--- config.mk ---
export PLATFORM = asap7
export DESIGN_NAME = pwm_sample_sched
export DESIGN_NICKNAME = d
export VERILOG_FILES = /design/src/rtl/pwm_sample_sched.sv
export SDC_FILE = /design/constraint.sdc
export NUM_CORES = 1
export LEC_CHECK = 0
export BUFFER_PORTS_ARGS = -buffer_cell BUFx2_ASAP7_75t_R
export CAP_MARGIN = 10
export CORE_MARGIN = 1
export CORE_UTILIZATION = 44
export CORNER = TC
export CTS_CLUSTER_SIZE = 16
export DETAILED_ROUTE_END_ITERATION = 10
export PLACE_DENSITY = 0.68
export SLEW_MARGIN = 10
export SYNTH_ARGS = -nofsm -noshare
export SYNTH_HDL_FRONTEND = slang
export SYNTH_SLANG_ARGS = --single-unit
--- constraint.sdc ---
# times in ps, capacitances in fF
create_clock -name clk -period 340 [get_ports clk]
set_input_delay 34 -clock clk [delete_from_list [all_inputs] [get_ports clk]]
set_output_delay 34 -clock clk [all_outputs]
set_load 1 [all_outputs]
--- src/rtl/pwm_sample_sched.sv ---
// Frame scheduler for the PWM sample path.
// Buffers up to two signed samples, converts each to magnitude/sign when it is
// popped, and presents one sample per FRAME_LEN-clock frame to the delay/PWM
// stage with a one-cycle frame_start strobe. A frame boundary that finds the
// buffer empty raises a sticky underrun flag.
module pwm_sample_sched #(
    parameter int FRAME_LEN     = 256,
    parameter bit UNDERRUN_ZERO = 1'b1
) (
    input  logic        clk,
    input  logic        rst_n,
    input  logic        en,
    input  logic        in_valid,
    output logic        in_ready,
    input  logic [15:0] in_data,
    output logic [15:0] val_out,
    output logic        sign_out,
    output logic        frame_start,
    output logic        underrun,
    input  logic        clr_underrun,
    output logic        running
);

    localparam logic [15:0] LAST_CNT = 16'(FRAME_LEN - 1);

    typedef enum logic [1:0] {
        S_IDLE  = 2'd0,
        S_PRIME = 2'd1,
        S_RUN   = 2'd2
    } state_t;

    state_t      state_q, state_d;
    logic [15:0] cnt_q, cnt_d;

    // Two-entry sample buffer
    logic [15:0] fifo_mem_q [2];
    logic        wr_ptr_q;
    logic        rd_ptr_q;
    logic [1:0]  count_q, count_d;
    logic        ready_q;

    // Output registers
    logic [15:0] val_q, val_d;
    logic        sign_q, sign_d;
    logic        fs_q, fs_d;
    logic        underrun_q;
    logic        set_underrun;

    logic        push;
    logic        pop;
    logic [15:0] head;
    logic [15:0] head_mag;
    logic        head_sign;
    logic        boundary;

    // in_ready comes from a register so upstream never sees a path from in_valid
    assign push      = in_valid & ready_q;
    assign head      = fifo_mem_q[rd_ptr_q];
    assign head_sign = head[15];
    // No saturation: 0x8000 maps to magnitude 0x8000 with sign 1
    assign head_mag  = head_sign ? (~head + 16'd1) : head;
    assign boundary  = (cnt_q == LAST_CNT);
    assign count_d   = count_q + {1'b0, push} - {1'b0, pop};

    // State and frame counter registers
    always_ff @(posedge clk) begin
        if (!rst_n) begin
            state_q <= S_IDLE;
            cnt_q   <= '0;
        end else begin
            state_q <= state_d;
            cnt_q   <= cnt_d;
        end
    end

    // Next-state logic: en is only honoured at frame boundaries once running
    always_comb begin
        state_d = state_q;
        case (state_q)
            S_IDLE:  if (en) state_d = S_PRIME;
            S_PRIME: begin
                if (!en) begin
                    state_d = S_IDLE;
                end else if (count_q != 2'd0) begin
                    state_d = S_RUN;
                end
            end
            S_RUN:   if (boundary && !en) state_d = S_IDLE;
            default: state_d = S_IDLE;
        endcase
    end

    // Per-state datapath decisions: counter, pop, next output values, strobe
    always_comb begin
        cnt_d        = cnt_q;
        pop          = 1'b0;
        val_d        = val_q;
        sign_d       = sign_q;
        fs_d         = 1'b0;
        set_underrun = 1'b0;
        case (state_q)
            S_IDLE: cnt_d = '0;
            S_PRIME: begin
                cnt_d = '0;
                if (en && count_q != 2'd0) begin
                    pop    = 1'b1;
                    val_d  = head_mag;
                    sign_d = head_sign;
                    fs_d   = 1'b1;
                end
            end
            S_RUN: begin
                if (boundary) begin
                    cnt_d = '0;
                    if (!en) begin
                        // Stopping: park the PWM at zero, keep buffered samples
                        val_d  = '0;
                        sign_d = 1'b0;
                    end else if (count_q != 2'd0) begin
                        pop    = 1'b1;
                        val_d  = head_mag;
                        sign_d = head_sign;
                        fs_d   = 1'b1;
                    end else begin
                        // A same-cycle push is not visible in count_q, so it waits a frame
                        set_underrun = 1'b1;
                        fs_d         = 1'b1;
                        if (UNDERRUN_ZERO) begin
                            val_d  = '0;
                            sign_d = 1'b0;
                        end
                    end
                end else begin
                    cnt_d = cnt_q + 16'd1;
                end
            end
            default: cnt_d = '0;
        endcase
    end

    // Buffer pointers, occupancy and registered ready
    always_ff @(posedge clk) begin
        if (!rst_n) begin
            wr_ptr_q <= 1'b0;
            rd_ptr_q <= 1'b0;
            count_q  <= '0;
            ready_q  <= 1'b0;
        end else begin
            if (push) wr_ptr_q <= ~wr_ptr_q;
            if (pop)  rd_ptr_q <= ~rd_ptr_q;
            count_q <= count_d;
            ready_q <= (count_d != 2'd2);
        end
    end

    // Buffer storage; contents are don't-care while empty, so no reset
    always_ff @(posedge clk) begin
        if (push) fifo_mem_q[wr_ptr_q] <= in_data;
    end

    // Output registers; underrun set wins over clear
    always_ff @(posedge clk) begin
        if (!rst_n) begin
            val_q      <= '0;
            sign_q     <= 1'b0;
            fs_q       <= 1'b0;
            underrun_q <= 1'b0;
        end else begin
            val_q  <= val_d;
            sign_q <= sign_d;
            fs_q   <= fs_d;
            if (set_underrun) begin
                underrun_q <= 1'b1;
            end else if (clr_underrun) begin
                underrun_q <= 1'b0;
            end
        end
    end

    assign in_ready    = ready_q;
    assign val_out     = val_q;
    assign sign_out    = sign_q;
    assign frame_start = fs_q;
    assign underrun    = underrun_q;
    assign running     = (state_q == S_RUN);

endmodule

-- Yosys cells after proc, flatten, opt, wreduce, memory -nomap -nowiden
Memories as Yosys holds them, arrays and structs flattened. A register that Yosys moved wholly into a read port is not among the register bits.
Index checks and enable logic that the tools add are counted.
- register bits after elaboration: 42
- RAM bits: 32
- word-level logic and storage cells: 74
- memories kept: 1
- add/sub/neg operators: 4
- equal/unequal tests: 9
- mux-type cells: 34
- bitwise logic cells: 6
- reduce and logical (&&, ||, !) cells: 10
- memory list (memory ; words ; bits a word ; rd ports ; clocked after memory_dff ; write ports ; RTL line ; source):
    fifo_mem_q ; 2 ; 16 ; 1 ; 1 ; 1 ; 36 ; logic [15:0] fifo_mem_q [2];
- operator list (cell ; number):
    $mux 16 ; 5
    $add 16x1->16 const B ; 2
    $pmux 16 s2 ; 1
    $mux 1 ; 20
    $eq 16x8->1 const B ; 1
    $not 16->16 ; 1
    $mux 2 ; 4
    $ne 2x2->1 const B ; 3
    $pmux 1 s2 ; 3
    $pmux 2 s3 ; 1
    $reduce_and 3->1 ; 2
    $reduce_bool 2->1 ; 3
    $ne 2x1->1 const B ; 2
    $not 1->1 ; 4
    $ne 3x3->1 const B ; 1
    $reduce_or 3->1 ; 1
    $add 2x1->2 ; 1
    $eq 2x1->1 const B ; 1
    $eq 2x2->1 const B ; 1
    $logic_and 1x1->1 ; 2
    $logic_not 2->1 ; 1
    $sub 2x1->2 ; 1
    $and 1x1->1 ; 1
    $logic_not 1->1 ; 1

-- Longest topological paths before layout
Gate-level depths: netlist of the first run.
- word-level depth: 7
- depth in mapped cells: 8
- mapped depth without buffers: 6

-- Least setup slack after synthesis of the first run
No wires, ideal clock.
- path kind: register to register
- start: register cnt_q[0]
- end: register cnt_q[15]
- setup time: 14.9 ps
- data arrival time: 313.7 ps
- required time: 325.1 ps
- path slack: 11.4 ps
- cell stages (with the launch flop): 7
- clock period less this slack: 328.6 ps
- path through: DFFHQNx1 OR4x1 OR2x2 OR5x1 OR4x1 XOR2x2 AND2x4
- longest elaborated chain between the ends: 2
- elaborated cells on any way between the ends: 3
- those cells by class: add/sub (1); eq/ne (1); reduce/logical (1)
- RTL lines (item ; RTL line ; source):
    from (decl) ; 33 ; logic [15:0] cnt_q, cnt_d;
    from (signal assigned) ; 72 ; cnt_q <= cnt_d;
    parallel branches: the longest is 2 deep, another holds $add 16x1->16 ; - ;
Parallel ways; which one is timed is not known.
A chain may end at the register's enable or synchronous reset.

-- Worst setup path in the final report of the first run
- start: register cnt_q[3]
- end: register cnt_q[15]
The elaborated chain is that of the path after synthesis.

==> results of run 1 <==
==> worst max-delay path, cell delays in order (launching register included) <==
cell and delay [ps]:
DFFHQNx1 58, OR4x1 58, OR2x2 36, OR5x1 52, OR4x1 45, XOR2x2 37, AND2x4 18
==> state kept, by name (all words and copies together) (netlist names), named ones only <==
signal / flops
cnt_q: 16
count_q: 2
fifo_mem_q: 32
frame_start: 1
in_ready: 1
rd_ptr_q: 1
sign_out: 1
state_q: 2
underrun: 1
val_out: 16
wr_ptr_q: 1
==> layer usage <==
layer / track usage (%) / vias to the layer above / wire [µm]
M3: 11.91 / 115 / 376
M7: 0 / - / 0
M1: - / 1440 / -
M4: 2.356 / 32 / 51
M6: 0 / 0 / 0
M2: 15.32 / 1758 / 380
M5: 2.483 / 0 / 27
==> path summary, 6_finish.rpt <==
| kind | startpoint | endpoint | depth (start not counted) |
|---|---|---|---|
| setup / recovery | cnt_q[3] | cnt_q[15] | 6 |
| hold / removal | rst_n | count_q[0] | 2 |
| setup reg to reg | cnt_q[3] | cnt_q[15] | 6 |
| hold reg to reg | state_q[1] | state_q[0] | 1 |
==> power breakdown <==
| part | total [mW] | switching, mW | internal, mW |
|---|---|---|---|
| combinational | 0.180 | 0.0719 | 0.108 |
| sequential | 0.344 | 0.0275 | 0.316 |
| clock | 0.202 | 0.0955 | 0.107 |
| total | 0.725 | 0.195 | 0.530 |
==> placed cells by master (no fill, tap or decap), types with 4 or more instances in the layout <==
| cell type | synthesis | routed |
|---|---|---|
| DFFHQNx1 | 75 | 75 |
| BUFx2 | 17 | 59 |
| AO21x1 | 57 | 57 |
| NOR2x1 | 45 | 45 |
| AND2x2 | 32 | 32 |
| AND3x1 | 27 | 27 |
| INVx1 | 26 | 26 |
| NAND2x1 | 16 | 16 |
| OA21x2 | 13 | 13 |
| XOR2x2 | 12 | 12 |
| BUFx3 | 2 | 12 |
| OR3x1 | 9 | 9 |
| AO32x1 | 9 | 9 |
| BUFx4 | 0 | 9 |
| OR2x2 | 7 | 7 |
| XNOR2x2 | 7 | 7 |
| OAI21x1 | 6 | 6 |
| AND4x1 | 5 | 5 |
| OR4x1 | 4 | 4 |
==> timing repair <==
action                                  in CTS  in global routing
endpoints found under the hold margin       34                  0
hold buffers                                18                  0
endpoints found under the setup margin       0                  0
==> cells by family (layout without fill, tap and decap cells) <==
group                  count (synthesis)  after routing
flip-flops                            75             75
buffers and inverters                 45            115
AND/OR/NAND/NOR                      153            153
XOR/XNOR                              19             19
AO/OA/AOI/OAI                         94             94
==> through the flow <==
step | hold slack [ps] | cell area (µm²) | worst slack (ps) | instances
after floorplan | 35.85 | 51.16 | 11.36 | 386
after global placement | 53.60 | 56.35 | 26.94 | 500
after detailed placement | 54.73 | 56.35 | 24.36 | 500
after CTS | 1.481 | 59.75 | 25.76 | 534
after global routing | 1.124 | 59.75 | 18.74 | 534
final | 3.737 | 59.75 | 25.06 | 534
==> cells in the mapped netlist <==
| cell | count | area (µm²) |
|---|---|---|
| DFFHQNx1 | 75 | 21.87 |
| AO21x1 | 57 | 4.986 |
| NOR2x1 | 45 | 3.937 |
| AND2x2 | 32 | 2.799 |
| AND3x1 | 27 | 2.362 |
| INVx1 | 26 | 1.137 |
| BUFx2 | 17 | 1.239 |
| NAND2x1 | 16 | 1.400 |
| OA21x2 | 13 | 1.327 |
| XOR2x2 | 12 | 1.925 |
| AO32x1 | 9 | 1.050 |
| OR3x1 | 9 | 0.7873 |
| OR2x2 | 7 | 0.6124 |
| XNOR2x2 | 7 | 1.123 |
| OAI21x1 | 6 | 0.6998 |
| AND4x1 | 5 | 0.5103 |
| OR4x1 | 4 | 0.4082 |
| AND5x2 | 3 | 0.8748 |
| AOI21x1 | 3 | 0.3499 |
| AND5x1 | 2 | 0.2333 |
| BUFx3 | 2 | 0.1750 |
| OAI22x1 | 2 | 0.2916 |
| AND2x4 | 1 | 0.1458 |
| AO221x1 | 1 | 0.1458 |
| AO31x2 | 1 | 0.2333 |
| AO33x2 | 1 | 0.1458 |
| NOR3x1 | 1 | 0.1604 |
| OA211x2 | 1 | 0.1166 |
| OR5x1 | 1 | 0.1166 |
==> area by class of cell <==
class                      count  area (µm²)
timing repair buffer          73       5.642
inverter                      26       1.137
tap                           78       2.274
clock inverter                 4      0.3208
fill                         598       53.41
multi-input combinational    266       26.74
sequential                    75       21.87
clock buffer                  12       1.764
==> summary.md, run 1 <==
| Metric | Value |
|---|---|
| Critical path peak fanout | `6` |
| Post-synthesis adder-cell area fraction | `0%` |
| # IOs | `42` |
| Slew @ Worst Pin | `111.9 ps` |
| Number of synthesized register bits | `75` |
| Row Count | `39` |
| Compound-cell area share of the yosys netlist | `18.27%` |
| WL per Instance | `1.566 µm` |
| Distinct cell type count after synthesis | `29` |
| Mapped Cells | `386` |
| Number of CTS-inserted buffers | `9` |
| Cell Area, Synth | `51.16 µm²` |
| LEAKAGE | `52.84 nW` |
| Detail Placement HPWL | `610 µm` |
| GRT Total Usage | `6.505%` |
| CTS Sinks | `75` |
| Status | `complete, no violations` |
| Register area share after synthesis | `42.75%` |
| Worst hold path class | `in -> reg` |
| # resized after CTS | `0` |
| RSZ-0062 raised after global routing | `no` |
| R2R Setup Slk | `25 ps` |
| Initial Util | `45.21%` |
| Tot Pwr | `0.7254 mW` |
| XOR/XNOR share of the synthesized area | `5.956%` |
| Simple-gate share of the synthesized area | `28.04%` |
| Vias per cell | `6.264` |
| Final setup violation count | `0` |
| First-pass GRT wire length | `1395 µm` |
| WP data arrival | `367 ps` |
| Req. time, crit path | `392 ps` |
| Mapped Nets | `407` |
| Largest family of logic cells by synthesized area | `simple AND/OR/NAND/NOR gates` |
| GR Overflow Total | `0` |
| Remaining DRCs | `0` |
| Worst vdd ir | `0.004600 V` |
| FMAX | `3175 MHz` |
| Die ar. | `163.4 µm²` |
| Post-Route WL | `836 µm` |
| Critical Path End Type | `register` |
| Core area | `113.2 µm²` |
| # diodes | `0` |
| Startpoint types | `register` |
| Pwr dens | `12140 nW/µm²` |
| Vias in the first global route | `3168` |
| Die Ht | `12.78 µm` |
| PortBufs | `41` |
| Synth warn | `1` |
| Die Span X | `12.78 µm` |
| Placer Congestion | `0.5269` |
| Bufs on Longest Clock Path | `2` |
| Final period utilization | `92.63%` |
| Largest net degree at the start of global routing | `34` |
| Antenna-violating nets left | `0` |
| Max-slew violation count | `0` |
| Drt pass-1 iters | `3` |
| Total Nets Final | `472` |
| Core Util, Final | `52.80%` |
| Setup Buffers After CTS | `0` |
| Vias post-DR | `3345` |
| Hold Violations, Final | `0` |
| Relative slew slack | `65.02%` |
| Setup_tns | `0 ps` |
| CTS root buffer | `BUFx4` |
| Setup Skew | `4.213 ps` |
| Max Cap Viol | `0` |
| Share of layout cells above drive strength 1 | `36.62%` |
| Synth-to-Final Area Change | `16.79%` |
| CTS tree | `built` |
| Syn_area_per_cell | `0.1325 µm²` |
| Crit Path Class | `reg -> reg` |
| Total number of H-tree levels | `3` |
| Initial DRC count | `60` |
| Clock transition at path regs | `24 ps` |
| Worst-skew pair later-pin latency | `64 ps` |
| Minimum clock period | `314.9 ps` |
Power figures use the tool's default switching activity.
==> run 2, diff against run 1 <==
clock period = 313 ps   (was 340 ps; I/O delays follow)
==> summary.md, run 2 (synthesized netlist as in run 1, its figures left out) <==
| Metric | Value |
|---|---|
| Row Count | `39` |
| Cell Area, Placed | `57.11 µm²` |
| Final Non-Filler Cells | `547` |
| Drt pass-1 iters | `3` |
| Synth-to-Final Area Change | `19.24%` |
| CTS root buffer | `BUFx4` |
| CTS Sinks | `75` |
| Startpoint types | `register` |
| Hold Violations, Final | `0` |
| Die Span X | `12.78 µm` |
| # IOs | `42` |
| Core area | `113.2 µm²` |
| CTS tree | `built` |
| Total number of H-tree levels | `3` |
| GR Overflow Total | `0` |
| Status | `complete, no violations` |
| Die Ht | `12.78 µm` |
| Final setup violation count | `0` |
| Largest net degree at the start of global routing | `34` |
| Bufs on Longest Clock Path | `2` |
| # diodes | `0` |
| Most common cell after layout, fill and taps aside | `DFFHQNx1` |
| Critical path peak fanout | `4` |
| Detail Placement HPWL | `629.6 µm` |
| Initial Util | `45.21%` |
| Slew @ Worst Pin | `108.4 ps` |
| Vias per cell | `6.196` |
| Final Cell Area | `61.00 µm²` |
| CP max stage cell | `DFFHQNx1` |
| Worst hold path class | `in -> reg` |
| CP max stage delay | `60 ps` |
| FMAX | `3286 MHz` |
| Critical path's top delay family | `simple AND/OR/NAND/NOR gates` |
| WL per Instance | `1.528 µm` |
| Setup Skew | `4.369 ps` |
| First-pass GRT wire length | `1433 µm` |
| Critical Path End Type | `register` |
| Max-slew violation count | `0` |
| Max Cap Viol | `0` |
| Max FFs per register | `32` |
| Crit Path Class | `reg -> reg` |
| Minimum clock period | `304.3 ps` |
| Worst vdd ir | `0.004659 V` |
| Worst-skew pair later-pin latency | `64 ps` |
| Die ar. | `163.4 µm²` |
| Tot Pwr | `0.8018 mW` |
| Clock transition at path regs | `26 ps` |
| Post-Route WL | `836 µm` |
| Most used cell, CP | `OR4x1` |
| Req. time, crit path | `368 ps` |
| Pwr dens | `13140 nW/µm²` |
| WP buf/inv | `0` |
| PortBufs | `41` |
| Total Nets Final | `485` |
| Share of layout cells above drive strength 1 | `38.81%` |
| Vias post-DR | `3389` |
| Vias in the first global route | `3239` |
| Core Util, Final | `53.91%` |
| Cell Chain, Critical Path | `OR4x1 > OR2x2 > OR5x1 > OR4x1 > XOR2x2 > AND2x4` |
| GRT Total Usage | `6.592%` |
| Largest Register | `fifo_mem_q` |
| Relative slew slack | `66.12%` |
| Dpl cells | `510` |
| LEAKAGE | `55.08 nW` |
| Most frequent cells in the layout | `DFFHQNx1, BUFx2, AO21x1` |
| Placer Congestion | `0.5171` |
| Initial DRC count | `95` |
| Final period utilization | `97.22%` |
| Remaining DRCs | `0` |
| WP data arrival | `359 ps` |
| Number of CTS-inserted buffers | `9` |
| Antenna-violating nets left | `0` |
| RSZ-0062 raised after global routing | `yes` |
## run 2: metal layers
layer	track usage [%]	up-vias	routed length [µm]
M1	-	1466	-
M2	17.06	1791	401
M3	11.04	103	364
M4	2.283	29	49
M5	2.307	0	20
M6	0	0	0
M7	0	-	0
## run 2: final timing paths
path              startpoint          endpoint  slack (ps)  depth (start not counted)
setup / recovery    cnt_q[7]         cnt_q[15]           9                          6
hold / removal    in_data[5]  fifo_mem_q[0][5]           4                          3
setup reg to reg    cnt_q[7]         cnt_q[15]           9                          6
hold reg to reg   state_q[1]        state_q[0]          55                          1
## run 2: worst reg2reg max path: cells and delay by family (launching register included)
kind | cells | stage delay (ps)
DFF | 1 | 60
xor gates and xnor gates | 1 | 37
and+or+nand+nor | 5 | 199
## run 2: power by group
part / total (mW) / internal (mW) / switching, mW
clock: 0.232 / 0.127 / 0.105
sequential: 0.375 / 0.343 / 0.0313
combinational: 0.196 / 0.118 / 0.0773
total: 0.802 / 0.588 / 0.213
## run 2: cell type report
cell class	instances	area, µm²
inverter	26	1.137
sequential	75	21.87
clock buffer	13	1.939
clock inverter	3	0.2916
fill	574	52.15
multi-input combinational	266	26.86
timing repair buffer	86	6.634
tap	78	2.274
## run 2: through the flow
stage | worst slack, ps | hold slack, ps | TNS, ps
floorplan | -15.64 | 33.15 | -20.99
global placement | 7.373 | 54.27 | 0
detailed placement | 3.869 | 54.59 | 0
CTS | 2.704 | 2.250 | 0
global route | -1.466 | 0.3056 | -1.466
finish | 8.692 | 3.945 | 0
## run 2: what timing repair did
action | 4_1_cts | 5_1_grt
setup buffers | 0 | 1
gates cloned | 0 | 0
resized for setup | 1 | 1
hold buffers | 18 | 2
endpoints found under the hold margin | 34 | 4
endpoints found under the setup margin | 9 | 15
==> run 3, diff against run 2 <==
BUFFER_PORTS_ARGS = -buffer_cell BUFx4_ASAP7_75t_R   (was -buffer_cell BUFx2_ASAP7_75t_R)
CAP_MARGIN = default   (was 10)
PLACE_DENSITY = 0.72   (was 0.68)
==> summary.md, run 3 (synthesized netlist as in run 1, its figures left out) <==
| Metric | Value |
|---|---|
| Worst vdd ir | `0.004835 V` |
| Initial DRC count | `46` |
| Setup Skew | `4.906 ps` |
| Max FFs per register | `32` |
| Core area | `113.2 µm²` |
| Max Cap Viol | `0` |
| CTS root buffer | `BUFx4` |
| Relative slew slack | `64.46%` |
| Minimum clock period | `302.5 ps` |
| Worst hold path class | `in -> reg` |
| Number of CTS-inserted buffers | `9` |
| FMAX | `3306 MHz` |
| Status | `complete, no violations` |
| Post-Route WL | `862 µm` |
| GRT Total Usage | `6.587%` |
| CTS tree | `built` |
| Worst-skew pair later-pin latency | `65 ps` |
| Fill count | `565` |
| Vias in the first global route | `3265` |
| Hold Violations, Final | `0` |
| Remaining DRCs | `0` |
| WP data arrival | `363 ps` |
| Synth-to-Final Area Change | `22.94%` |
| Startpoint types | `register` |
| Total number of H-tree levels | `3` |
| Share of layout cells above drive strength 1 | `38.38%` |
| Final setup violation count | `0` |
| Vias per cell | `6.274` |
| Row Count | `39` |
| Total Nets Final | `485` |
| M4 layer wire length in the routed design | `53 µm` |
| # resized after CTS | `0` |
| WL per Instance | `1.576 µm` |
| Most frequent cells in the layout | `DFFHQNx1, AO21x1, BUFx4` |
| Req. time, crit path | `374 ps` |
| Clock transition at path regs | `27 ps` |
| RSZ-0062 raised after global routing | `no` |
| Detail Placement HPWL | `641.2 µm` |
| Pwr dens | `13010 nW/µm²` |
| Antenna-violating nets left | `0` |
| Critical Path End Type | `register` |
| Critical path peak fanout | `10` |
| # diodes | `0` |
| Core Util, Final | `55.59%` |
| Slew @ Worst Pin | `113.7 ps` |
| Bufs on Longest Clock Path | `2` |
| Die ar. | `163.4 µm²` |
| # IOs | `42` |
| First-pass GRT wire length | `1433 µm` |
| Die Span X | `12.78 µm` |
| Initial Util | `45.21%` |
| PortBufs | `41` |
| GR Overflow Total | `0` |
| Final period utilization | `96.65%` |
| Max-slew violation count | `0` |
| Largest Register | `fifo_mem_q` |
| Largest net degree at the start of global routing | `34` |
| Dpl cells | `513` |
| Crit Path Class | `reg -> reg` |
| M2 WL | `395 µm` |
| LEAKAGE | `58.56 nW` |
| Die Ht | `12.78 µm` |
| Post-placement worst setup slack | `14.33 ps` |
| Tot Pwr | `0.8182 mW` |
| Vias post-DR | `3432` |
| M3 wire len | `389 µm` |
| CTS Sinks | `75` |
| Fin worst setup slack | `10.49 ps` |
| Most common cell after layout, fill and taps aside | `DFFHQNx1` |
| Drt pass-1 iters | `3` |
| Final Non-Filler Cells | `547` |
| Placer Congestion | `0.5609` |
-- run 3: changes by cell type in the layout (fill, tap and decap cells not counted), sizes merged --
cell,previous run,this run
BUF,99,97
CKINVDC,0,3
INV,29,28
-- run 3: path summary, 6_finish.rpt --
kind | depth (start not counted) | from | slack (ps) | endpoint
setup / recovery | 6 | cnt_q[14] | 10 | val_out[12]
hold reg to reg | 1 | state_q[1] | 55 | state_q[0]
setup reg to reg | 6 | cnt_q[14] | 10 | val_out[12]
hold / removal | 3 | in_data[3] | 9 | fifo_mem_q[0][3]
-- run 3: through the flow --
step	hold WS [ps]	cell area (µm²)	TNS, ps
2_1_floorplan	33.15	51.16	-20.99
4_1_cts	7.325	62.90	0
6_report	8.749	62.90	0
3_5_place_dp	56.22	58.63	0
3_3_place_gp	54.79	58.63	0
5_1_grt	5.902	62.90	0
-- run 3: power breakdown --
part / switching [mW] / internal (mW)
clock network: 0.116 / 0.126
logic: 0.0787 / 0.123
registers: 0.0309 / 0.343
total: 0.226 / 0.592
-- run 3: layout make-up --
| class | instances | area (µm²) | share of cell area, % |
|---|---|---|---|
| Multi-Input combinational cell | 266 | 26.74 | 42.51 |
| Sequential cell | 75 | 21.87 | 34.77 |
| Timing Repair Buffer | 86 | 7.917 | 12.59 |
| Tap cell | 78 | 2.274 | 3.616 |
| Clock buffer | 11 | 1.793 | 2.851 |
| Clock inverter | 5 | 1.166 | 1.854 |
| Inverter | 26 | 1.137 | 1.808 |
-- run 3: timing repair --
item / CTS / global route
endpoints found under the hold margin: 34 / 0
setup buffers: 0 / 0
hold buffers: 18 / 0
-- run 3: per-layer routing --
metal | part of all wire, % | GRT usage [%]
M2 | 46 | 16.09
M3 | 45 | 12.00
M4 | 6.1 | 2.210
M5 | 2.7 | 2.132
M6 | 0 | 0
M7 | 0 | 0
-- run 3: critical path: stages (launching register included) --
cell      delay (ps)
DFFHQNx1          64
AND4x1            34
AND5x1            50
AND3x1            34
OR2x2             38
NOR2x1            35
AO32x1            40
